**src/rtl/adc_pipe_if.sv**
```systemverilog
// Operand/result handshake bundle for the pipelined add/subtract unit.
// The master side drives operands and consumes results; the slave side is the unit itself.
interface adc_pipe_if #(
    parameter int WIDTH = 32
);
    logic             in_valid;
    logic             in_ready;
    logic [WIDTH-1:0] A;
    logic [WIDTH-1:0] B;
    logic             C0;
    logic             sub;
    logic             out_valid;
    logic             out_ready;
    logic [WIDTH-1:0] S;
    logic             Co;
    logic             Ov;
    logic             Zero;

    modport master (
        output in_valid, A, B, C0, sub, out_ready,
        input  in_ready, out_valid, S, Co, Ov, Zero
    );

    modport slave (
        input  in_valid, A, B, C0, sub, out_ready,
        output in_ready, out_valid, S, Co, Ov, Zero
    );
endinterface

```
**src/rtl/adc_pipe.sv**
```systemverilog
// Pipelined WIDTH-bit add/subtract: one CW-bit carry-chained chunk per stage,
// with borrow-in, overflow/zero flags and a valid/ready handshake with backpressure.
module adc_pipe #(
    parameter int WIDTH  = 32,
    parameter int STAGES = 4
) (
    input  logic        clk,
    input  logic        rst,
    adc_pipe_if.slave   bus
);
    localparam int CW   = WIDTH / STAGES;
    localparam int LAST = STAGES - 1;

    logic [WIDTH-1:0] a_q   [STAGES];
    logic [WIDTH-1:0] be_q  [STAGES];
    logic [WIDTH-1:0] s_q   [STAGES];
    logic             c_q   [STAGES];
    logic             vld_q [STAGES];

    logic [WIDTH-1:0] a_d   [STAGES];
    logic [WIDTH-1:0] be_d  [STAGES];
    logic [WIDTH-1:0] s_d   [STAGES];
    logic             c_d   [STAGES];
    logic             vld_d [STAGES];

    logic [WIDTH-1:0] a_src_s   [STAGES];
    logic [WIDTH-1:0] be_src_s  [STAGES];
    logic [WIDTH-1:0] s_src_s   [STAGES];
    logic             cin_src_s [STAGES];
    logic             vld_src_s [STAGES];
    logic [CW:0]      chunk_s   [STAGES];

    logic co_q, ov_q, zero_q;
    logic co_d, ov_d, zero_d;
    logic adv_s;

    // One global advance: everything moves unless a finished result is being held.
    assign adv_s         = ~vld_q[LAST] | bus.out_ready;
    assign bus.in_ready  = adv_s;
    assign bus.out_valid = vld_q[LAST];
    assign bus.S         = s_q[LAST];
    assign bus.Co        = co_q;
    assign bus.Ov        = ov_q;
    assign bus.Zero      = zero_q;

    // Stage inputs: stage 0 takes the (conditionally inverted) operands, later stages the previous stage.
    always_comb begin
        a_src_s[0]   = bus.A;
        be_src_s[0]  = bus.sub ? ~bus.B : bus.B;
        cin_src_s[0] = bus.sub ? ~bus.C0 : bus.C0;
        s_src_s[0]   = '0;
        vld_src_s[0] = bus.in_valid;
        for (int k = 1; k < STAGES; k++) begin
            a_src_s[k]   = a_q[k-1];
            be_src_s[k]  = be_q[k-1];
            cin_src_s[k] = c_q[k-1];
            s_src_s[k]   = s_q[k-1];
            vld_src_s[k] = vld_q[k-1];
        end
    end

    // Per-stage chunk add and next-state for every pipeline register, plus final-stage flags.
    always_comb begin
        for (int k = 0; k < STAGES; k++) begin
            chunk_s[k] = {1'b0, a_src_s[k][k*CW +: CW]}
                       + {1'b0, be_src_s[k][k*CW +: CW]}
                       + {{CW{1'b0}}, cin_src_s[k]};
            s_d[k]              = s_src_s[k];
            s_d[k][k*CW +: CW]  = chunk_s[k][CW-1:0];
            c_d[k]              = chunk_s[k][CW];
            a_d[k]              = a_src_s[k];
            be_d[k]             = be_src_s[k];
            vld_d[k]            = vld_src_s[k];
        end
        co_d   = ~c_d[LAST];
        ov_d   = (a_src_s[LAST][WIDTH-1] == be_src_s[LAST][WIDTH-1])
              && (s_d[LAST][WIDTH-1] != a_src_s[LAST][WIDTH-1]);
        zero_d = (s_d[LAST] == '0);
    end

    // Pipeline registers: cleared asynchronously, otherwise advance together or all hold.
    always_ff @(posedge clk or negedge rst) begin
        if (!rst) begin
            for (int k = 0; k < STAGES; k++) begin
                a_q[k]   <= '0;
                be_q[k]  <= '0;
                s_q[k]   <= '0;
                c_q[k]   <= 1'b0;
                vld_q[k] <= 1'b0;
            end
            co_q   <= 1'b0;
            ov_q   <= 1'b0;
            zero_q <= 1'b0;
        end else if (adv_s) begin
            for (int k = 0; k < STAGES; k++) begin
                a_q[k]   <= a_d[k];
                be_q[k]  <= be_d[k];
                s_q[k]   <= s_d[k];
                c_q[k]   <= c_d[k];
                vld_q[k] <= vld_d[k];
            end
            co_q   <= co_d;
            ov_q   <= ov_d;
            zero_q <= zero_d;
        end
    end
endmodule

```
**src/flat_wrapper.sv**
```systemverilog
// flat-port wrapper written by rule: the top's interface ports become plain ports
module adc_pipe_flat 
#(
    parameter int WIDTH  = 32,
    parameter int STAGES = 4
)
  (clk, rst, bus_in_valid, bus_A, bus_B, bus_C0, bus_sub, bus_out_ready, bus_in_ready, bus_out_valid, bus_S, bus_Co, bus_Ov, bus_Zero);
  adc_pipe_if #(.WIDTH(WIDTH)) bus_i ();
  input  logic clk;
  input  logic rst;
  input wire logic [$bits(bus_i.in_valid)-1:0] bus_in_valid;
  input wire logic [$bits(bus_i.A)-1:0] bus_A;
  input wire logic [$bits(bus_i.B)-1:0] bus_B;
  input wire logic [$bits(bus_i.C0)-1:0] bus_C0;
  input wire logic [$bits(bus_i.sub)-1:0] bus_sub;
  input wire logic [$bits(bus_i.out_ready)-1:0] bus_out_ready;
  output wire logic [$bits(bus_i.in_ready)-1:0] bus_in_ready;
  output wire logic [$bits(bus_i.out_valid)-1:0] bus_out_valid;
  output wire logic [$bits(bus_i.S)-1:0] bus_S;
  output wire logic [$bits(bus_i.Co)-1:0] bus_Co;
  output wire logic [$bits(bus_i.Ov)-1:0] bus_Ov;
  output wire logic [$bits(bus_i.Zero)-1:0] bus_Zero;
  assign bus_i.in_valid = bus_in_valid;
  assign bus_i.A = bus_A;
  assign bus_i.B = bus_B;
  assign bus_i.C0 = bus_C0;
  assign bus_i.sub = bus_sub;
  assign bus_i.out_ready = bus_out_ready;
  assign bus_in_ready = bus_i.in_ready;
  assign bus_out_valid = bus_i.out_valid;
  assign bus_S = bus_i.S;
  assign bus_Co = bus_i.Co;
  assign bus_Ov = bus_i.Ov;
  assign bus_Zero = bus_i.Zero;
  adc_pipe #(.WIDTH(WIDTH), .STAGES(STAGES)) u_core (.clk(clk), .rst(rst), .bus(bus_i));
endmodule
```
**config.mk**
```make
export PLATFORM = ihp-sg13g2
export DESIGN_NAME = adc_pipe_flat
export DESIGN_NICKNAME = d
export VERILOG_FILES = /design/src/rtl/adc_pipe_if.sv /design/src/rtl/adc_pipe.sv /design/src/flat_wrapper.sv
export SDC_FILE = /design/constraint.sdc
export NUM_CORES = 1
export LEC_CHECK = 0
export ABC_CLOCK_PERIOD_IN_PS = 3800
export BUFFER_PORTS_ARGS = -buffer_cell sg13g2_buf_2
export CORE_MARGIN = 30
export CORE_UTILIZATION = 64
export CTS_BUF_LIST = sg13g2_buf_4
export DETAILED_ROUTE_END_ITERATION = 8
export PLACE_DENSITY = 0.89
export SYNTH_ARGS = -nofsm -noshare
export SYNTH_HDL_FRONTEND = slang
export SYNTH_SLANG_ARGS = --single-unit
```
**constraint.sdc**
```tcl
create_clock -name clk -period 3.8 [get_ports clk]
set_input_delay 0.19 -clock clk [delete_from_list [all_inputs] [get_ports clk]]
set_output_delay 0.19 -clock clk [all_outputs]
set_load 0.1 [all_outputs]
```
==> impl_metrics.xml, run 1 <==
<?xml version="1.0" encoding="UTF-8"?>
<metrics>
  <group name="worst_setup_path">
    <metric name="critical_path.max_fanout" unit="">8</metric>
    <metric name="arrival" unit="ns">2.53</metric>
    <metric name="setup.worst_path.start" unit="">u_core.bus.out_valid</metric>
    <metric name="worst_path_required_time" unit="ns">4.07</metric>
    <metric name="critPathCaptureType" unit="">register</metric>
    <metric name="end_of_the_worst_register_to_register_path" unit="">u_core.bus.S[14]</metric>
    <metric name="timing.reg2reg.worst_path_depth" unit="">10</metric>
    <metric name="timing.reg2reg.setup_slack" unit="ns">1.54</metric>
    <metric name="path_class" unit="">register to register</metric>
    <metric name="timing.critical_path.to" unit="">u_core.bus.S[14]</metric>
    <metric name="start_kind" unit="">register</metric>
    <metric name="reg2reg_from" unit="">u_core.bus.out_valid</metric>
  </group>
  <group name="timing">
    <metric name="period_needed" unit="ns">2.26</metric>
    <metric name="finalSetupViolations" unit="">0</metric>
    <metric name="worst-slew-pin-transition" unit="ns">0.410</metric>
    <metric name="finClkSkew" unit="ns">0.0144</metric>
    <metric name="hold_viol_final" unit="">0</metric>
    <metric name="final_max_slew_viol_count" unit="">0</metric>
    <metric name="fmaxAchievable" unit="GHz">0.443</metric>
    <metric name="timing.final.crit_share" unit="%">59.4</metric>
    <metric name="setup_total_negative_slack" unit="ns">0</metric>
    <metric name="finalHoldWorstSlack" unit="ns">0.0492</metric>
    <metric name="pins_over_their_fanout_limit" unit="">1</metric>
    <metric name="relSlewSlack" unit="%">83.7</metric>
    <metric name="unrepaired_setup_endpoints_after_global_routing" unit="">false</metric>
  </group>
  <group name="floorplan">
    <metric name="nWellTaps" unit="">0</metric>
    <metric name="chipWidth" unit="microns">220</metric>
    <metric name="initial_utilization" unit="%">64.4</metric>
    <metric name="design.die.area" unit="sq um">48200</metric>
    <metric name="die_height" unit="microns">220</metric>
    <metric name="num_rows" unit="">42</metric>
    <metric name="core-area" unit="sq um">25300</metric>
    <metric name="io-pin-count" unit="">107</metric>
  </group>
  <group name="clock_tree">
    <metric name="cts_tree" unit="">done</metric>
    <metric name="ctsHtreeMaxLevel" unit="">5</metric>
    <metric name="numClockSinks" unit="">186</metric>
    <metric name="worst_setup_hold_path_clk_slew" unit="ns">0.05</metric>
    <metric name="clock_path_buffers" unit="">3</metric>
    <metric name="cts_root_buffer" unit="">sg13g2_buf_4</metric>
    <metric name="numCtsBuffers" unit="">49</metric>
    <metric name="skew_pair_late_insertion_delay" unit="ns">0.40</metric>
  </group>
  <group name="worst_hold_path">
    <metric name="min-delay-path-class" unit="">input port to register</metric>
  </group>
  <group name="global_route">
    <metric name="grt_remaining_overflow" unit="">0</metric>
    <metric name="antenna_found_initial" unit="">0</metric>
    <metric name="number_of_global_route_vias_before_repair" unit="">6578</metric>
    <metric name="globalRouteTotalUtil" unit="%">7.88</metric>
    <metric name="grt_start_max_net_pins" unit="">17</metric>
    <metric name="wire_length_of_the_first_global_routing_pass" unit="microns">44500</metric>
  </group>
  <group name="final_layout">
    <metric name="final_cell_mix" unit="">sg13g2_dfrbpq_1 (186), sg13g2_mux2_1 (118), sg13g2_buf_2 (106), sg13g2_o21ai_1 (89), sg13g2_buf_1 (79)</metric>
    <metric name="finish.net_count" unit="">1123</metric>
    <metric name="area_growth" unit="%">16.3</metric>
    <metric name="most_frequent_standard_cell_in_the_layout_excluding_fill_and_tap_cells" unit="">sg13g2_dfrbpq_1</metric>
    <metric name="final_design_area_no_fill" unit="sq um">19000</metric>
    <metric name="drive_above_1_share" unit="%">15.0</metric>
    <metric name="number_of_inserted_diodes" unit="">0</metric>
  </group>
  <group name="run_status">
    <metric name="failed_checks" unit="">max-fanout violations</metric>
    <metric name="outcome" unit="">finished with violations</metric>
  </group>
  <group name="place">
    <metric name="port_buffers" unit="">106</metric>
    <metric name="placedInstanceArea" unit="sq um">17400</metric>
    <metric name="finalWeightedCongestion" unit="">0.537</metric>
    <metric name="hpwl" unit="microns">21200</metric>
  </group>
  <group name="logic_synthesis">
    <metric name="per_instance_average_area_after_synthesis" unit="sq um">19.8</metric>
    <metric name="synth_cell_types" unit="">31</metric>
    <metric name="synth_cells" unit="">822</metric>
    <metric name="yosys_warnings" unit="">1</metric>
    <metric name="synth_fp_nets" unit="">892</metric>
    <metric name="synth.ff_latch_count" unit="">186</metric>
    <metric name="top_reg_cell_synth" unit="">sg13g2_dfrbpq_1</metric>
    <metric name="post_synth_instance_area" unit="sq um">16300</metric>
    <metric name="synth-seq-area-share" unit="%">55.9</metric>
  </group>
  <group name="run">
    <metric name="drv.max_cap_violation_count" unit="">0</metric>
  </group>
  <group name="pwr">
    <metric name="total_leakage_power" unit="uW">0.546</metric>
    <metric name="power_density" unit="nW/um^2">406</metric>
    <metric name="ir_worst_vdd" unit="uV">8320</metric>
  </group>
  <group name="routing">
    <metric name="post_drt_wl_per_cell" unit="microns">27.0</metric>
    <metric name="wirelength" unit="microns">28600</metric>
    <metric name="drc" unit="">0</metric>
    <metric name="dr.first_iter.drc_count" unit="">348</metric>
    <metric name="antenna_violating_nets_post_route" unit="">0</metric>
    <metric name="drtPass1Iterations" unit="">5</metric>
    <metric name="dr_total_vias" unit="">6595</metric>
    <metric name="route.detailed.vias_per_inst" unit="">6.24</metric>
  </group>
</metrics>
## synthesized netlist by cell type (2+ instances only)
cell / n / area share (%)
sg13g2_nor4_1: 12 / 0.80
sg13g2_nand2_1: 70 / 3.1
sg13g2_and3_1: 4 / 0.31
sg13g2_a221oi_1: 16 / 1.4
sg13g2_or3_1: 2 / 0.16
sg13g2_xor2_1: 21 / 1.9
sg13g2_buf_4: 2 / 0.18
sg13g2_inv_1: 30 / 1.0
sg13g2_a22oi_1: 9 / 0.60
sg13g2_nor2_1: 39 / 1.7
sg13g2_mux2_1: 118 / 13
sg13g2_a21o_1: 9 / 0.70
sg13g2_nor3_1: 12 / 0.67
sg13g2_nand3_1: 5 / 0.28
sg13g2_xnor2_1: 70 / 6.2
sg13g2_nand4_1: 5 / 0.33
sg13g2_inv_2: 2 / 0.089
sg13g2_buf_2: 8 / 0.45
sg13g2_dfrbpq_1: 186 / 56
sg13g2_nand2b_1: 6 / 0.33
sg13g2_o21ai_1: 89 / 5.0
sg13g2_or2_1: 8 / 0.45
sg13g2_a21oi_1: 36 / 2.0
sg13g2_and2_1: 7 / 0.39
sg13g2_nor2b_1: 5 / 0.28
sg13g2_buf_1: 44 / 2.0
sg13g2_or4_1: 3 / 0.27
## final cells by class
cell class | count | area (sq um)
Clock buffer | 49 | 711
Clock inverter | 6 | 32.7
Fill cell | 981 | 6340
Inverter | 32 | 178
Multi-Input combinational cell | 550 | 6590
Sequential cell | 186 | 9110
Timing Repair Buffer | 234 | 2340
## report_power, final
part	switching, uW	internal, uW
combinational	1490	1040
clock	461	476
sequential	410	3810
total	2360	5330
## sequential cells by signal (all words and copies together) (netlist names)
| register | count |
|---|---|
| u_core.a_d | 48 |
| u_core.be_d | 48 |
| u_core.s_d | 48 |
| u_core.bus.S | 32 |
| u_core.c_q | 3 |
| u_core.vld_d | 3 |
| u_core.bus.Co | 1 |
| u_core.bus.Ov | 1 |
| u_core.bus.Zero | 1 |
| u_core.bus.out_valid | 1 |
## logic make-up after synthesis
kind of cell           count (synthesis)  share of synthesized area [%]
XOR/XNOR                              91                           8.10
buffers and inverters                 86                           3.67
AO/OA/AOI/OAI                        159                           9.68
flip-flops                           186                           55.9
AND/OR/NAND/NOR                      182                           9.52
multiplexers                         118                           13.1
## per-layer routing
layer,wire [microns],track usage [%]
Metal5,19,0
Metal2,16000,20.8
Metal3,11500,11.4
Metal4,1060,0.281
## what timing repair did
| item | CTS | global route |
|---|---|---|
| setup endpoints to repair | 0 | 0 |
| gates resized for setup | 0 | 0 |
| endpoints found under the hold margin | 47 | 5 |
| setup buffers | 0 | 0 |
| hold buffers | 47 | 2 |
## per-stage QoR
step           total power, uW  util, %  std cells  setup slack [ns]
3_3_place_gp              6640     68.8        953              1.63
2_1_floorplan             6160        -        822              2.10
4_1_cts                   7710     74.8       1055              1.54
6_report                  7690     74.9       1057              1.54
3_5_place_dp              6740     68.8        953              1.52
5_1_grt                   8060     74.9       1057              1.36
## critical path, stage by stage, from the launching register on
cell and delay, ns:
sg13g2_dfrbpq_1 0.18, sg13g2_nor2b_1 0.27, sg13g2_buf_1 0.18, sg13g2_buf_1 0.17, sg13g2_buf_1 0.16, sg13g2_buf_1 0.16, sg13g2_buf_1 0.15, sg13g2_buf_1 0.20
sg13g2_buf_1 0.23, sg13g2_buf_1 0.23, sg13g2_mux2_1 0.20
## how the worst min path moves through the flow
stage,from,end,slack [ns],cells past startpoint
finish,bus_B[14],u_core.be_d[78],0.05,3
global route,bus_B[14],u_core.be_d[78],0.01,3
CTS,rst,u_core.be_d[51],0.02,1
detailed placement,u_core.s_d[41],u_core.s_d[41],0.28,2
global placement,u_core.be_d[63],u_core.be_d[31],0.27,2
floorplan,u_core.s_d[64],u_core.s_d[64],0.26,2
Note: power is estimated with default switching activity, not from simulation.
==> run 2: changes to the inputs <==
Settings changed: ABC_CLOCK_PERIOD_IN_PS 3800 to 1950, CORE_UTILIZATION 64 to 54, PLACE_DENSITY 0.89 to 0.8.
Clock period 3.8 ns to 1.95 ns, I/O delays scaled along.
==> impl_metrics.xml, run 2 (synthesized netlist as in run 1, its figures left out) <==
<?xml version="1.0" encoding="UTF-8"?>
<metrics>
  <group name="run_status">
    <metric name="outcome" unit="">finished with violations</metric>
    <metric name="failed_checks" unit="">max-fanout violations</metric>
  </group>
  <group name="routing">
    <metric name="metal3_length" unit="microns">12000</metric>
    <metric name="route.detailed.vias_per_inst" unit="">6.02</metric>
    <metric name="dr_total_vias" unit="">6427</metric>
    <metric name="metal4_wirelength" unit="microns">936</metric>
    <metric name="wirelength" unit="microns">27900</metric>
    <metric name="post_drt_wl_per_cell" unit="microns">26.2</metric>
    <metric name="drc" unit="">0</metric>
    <metric name="dr.first_iter.drc_count" unit="">333</metric>
    <metric name="antenna_violating_nets_post_route" unit="">0</metric>
    <metric name="metal2_routed_length" unit="microns">15000</metric>
    <metric name="drtPass1Iterations" unit="">4</metric>
  </group>
  <group name="worst_setup_path">
    <metric name="path_class" unit="">input port to register</metric>
    <metric name="worst_path_required_time" unit="ns">2.24</metric>
    <metric name="timing.reg2reg.setup_slack" unit="ns">0.22</metric>
    <metric name="start_kind" unit="">input port</metric>
    <metric name="critPathCaptureType" unit="">register</metric>
    <metric name="critical_path.max_fanout" unit="">5</metric>
    <metric name="arrival" unit="ns">2.03</metric>
    <metric name="timing.reg2reg.worst_path_depth" unit="">9</metric>
  </group>
  <group name="pwr">
    <metric name="power_density" unit="nW/um^2">780</metric>
    <metric name="total_leakage_power" unit="uW">0.780</metric>
    <metric name="ir_worst_vdd" unit="uV">17800</metric>
  </group>
  <group name="timing">
    <metric name="fmaxAchievable" unit="GHz">0.573</metric>
    <metric name="setup_total_negative_slack" unit="ns">0</metric>
    <metric name="finalSetupViolations" unit="">0</metric>
    <metric name="timing.final.crit_share" unit="%">89.5</metric>
    <metric name="hold_viol_final" unit="">0</metric>
    <metric name="final_max_slew_viol_count" unit="">0</metric>
    <metric name="relSlewSlack" unit="%">86.3</metric>
    <metric name="unrepaired_setup_endpoints_after_global_routing" unit="">false</metric>
    <metric name="finClkSkew" unit="ns">0.0108</metric>
    <metric name="period_needed" unit="ns">1.75</metric>
    <metric name="finalHoldWorstSlack" unit="ns">0.0276</metric>
    <metric name="worst-slew-pin-transition" unit="ns">0.344</metric>
    <metric name="pins_over_their_fanout_limit" unit="">1</metric>
  </group>
  <group name="clock_tree">
    <metric name="ctsHtreeMaxLevel" unit="">5</metric>
    <metric name="skew_pair_late_insertion_delay" unit="ns">0.40</metric>
    <metric name="worst_setup_hold_path_clk_slew" unit="ns">0.04</metric>
    <metric name="postCtsSetupBuffers" unit="">0</metric>
    <metric name="clock_path_buffers" unit="">3</metric>
    <metric name="numCtsBuffers" unit="">49</metric>
    <metric name="numClockSinks" unit="">186</metric>
    <metric name="cts.repair.resized" unit="">0</metric>
    <metric name="postCtsHoldBufs" unit="">54</metric>
    <metric name="cts_tree" unit="">done</metric>
    <metric name="cts_root_buffer" unit="">sg13g2_buf_4</metric>
  </group>
  <group name="global_route">
    <metric name="antenna_found_initial" unit="">0</metric>
    <metric name="wire_length_of_the_first_global_routing_pass" unit="microns">43700</metric>
    <metric name="number_of_global_route_vias_before_repair" unit="">6643</metric>
    <metric name="globalRouteTotalUtil" unit="%">6.79</metric>
    <metric name="grt_start_max_net_pins" unit="">17</metric>
    <metric name="grt_remaining_overflow" unit="">0</metric>
  </group>
  <group name="place">
    <metric name="finalWeightedCongestion" unit="">0.511</metric>
    <metric name="hpwl" unit="microns">21500</metric>
    <metric name="port_buffers" unit="">106</metric>
    <metric name="dp_cells" unit="">959</metric>
  </group>
  <group name="floorplan">
    <metric name="io-pin-count" unit="">107</metric>
    <metric name="nWellTaps" unit="">0</metric>
    <metric name="die_height" unit="microns">234</metric>
    <metric name="design.die.area" unit="sq um">54600</metric>
    <metric name="num_rows" unit="">45</metric>
    <metric name="initial_utilization" unit="%">55.3</metric>
    <metric name="chipWidth" unit="microns">234</metric>
    <metric name="core-area" unit="sq um">29500</metric>
  </group>
  <group name="worst_hold_path">
    <metric name="min-delay-path-class" unit="">input port to register</metric>
    <metric name="holdPathStages" unit="">4</metric>
  </group>
  <group name="final_layout">
    <metric name="final_cell_mix" unit="">sg13g2_dfrbpq_1 (186), sg13g2_mux2_1 (118), sg13g2_buf_2 (115), sg13g2_o21ai_1 (89), sg13g2_buf_1 (75)</metric>
    <metric name="most_frequent_standard_cell_in_the_layout_excluding_fill_and_tap_cells" unit="">sg13g2_dfrbpq_1</metric>
    <metric name="area_growth" unit="%">17.2</metric>
    <metric name="final-instance-count-excl-fill" unit="">1068</metric>
    <metric name="finish.utilization" unit="%">64.8</metric>
    <metric name="drive_above_1_share" unit="%">15.8</metric>
    <metric name="number_of_inserted_diodes" unit="">0</metric>
    <metric name="finish.net_count" unit="">1134</metric>
  </group>
  <group name="run">
    <metric name="drv.max_cap_violation_count" unit="">0</metric>
  </group>
</metrics>
[run 2: cell types whose count changed in the layout (fill, tap and decap cells not counted), sizes merged]
cell	delta
dlygate4sd3	+5
buf	+6
[run 2: report_power, final]
group | internal (uW) | switching (uW) | total (uW)
combinational | 2060 | 2850 | 4910
sequential | 7420 | 768 | 8190
clock | 928 | 874 | 1800
total | 10400 | 4490 | 14900
[run 2: stage by stage]
step | power, uW | setup slack, ns | area (sq um)
finish | 14900 | 0.204 | 19100
global route | 15700 | 0.0201 | 19100
CTS | 15000 | 0.258 | 19100
detailed placement | 13100 | 0.158 | 17500
global placement | 13000 | 0.209 | 17500
floorplan | 12000 | 0.252 | 16300
[run 2: critical path, stage by stage]
cell,delay [ns]
sg13g2_dlygate4sd3_1,0.35
sg13g2_buf_2,0.09
sg13g2_a21oi_1,0.06
sg13g2_nor2_1,0.14
sg13g2_a22oi_1,0.18
sg13g2_a221oi_1,0.36
sg13g2_o21ai_1,0.12
sg13g2_a221oi_1,0.32
sg13g2_nor4_1,0.11
sg13g2_o21ai_1,0.11
sg13g2_and2_1,0.10
[run 2: layout make-up]
class	count	area [sq um]
inverters	32	178
multi-input cells	550	6590
fillers	1399	10400
clock inverters	6	32.7
clock buffers	49	711
flip-flops and latches	186	9110
repair buffers	245	2480
[run 2: worst paths after layout]
| path | end | from |
|---|---|---|
| worst max-delay path | u_core.c_q[3] | bus_B[0] |
| worst min-delay path | u_core.s_d[66] | bus_B[2] |
| worst max register to register | u_core.bus.S[31] | u_core.c_q[1] |
| worst min register to register | u_core.a_d[30] | u_core.a_d[62] |
| max in group asynchronous | u_core.a_d[92] | rst |
| min in group asynchronous | u_core.a_d[83] | rst |
[run 2: metal layers]
layer,track usage (%),part of all wire [%],vias up
Metal4,0.168,3.3,0
Metal1,-,-,3468
Metal2,17.2,54,2797
Metal3,10.6,43,162
Metal5,0,0,-
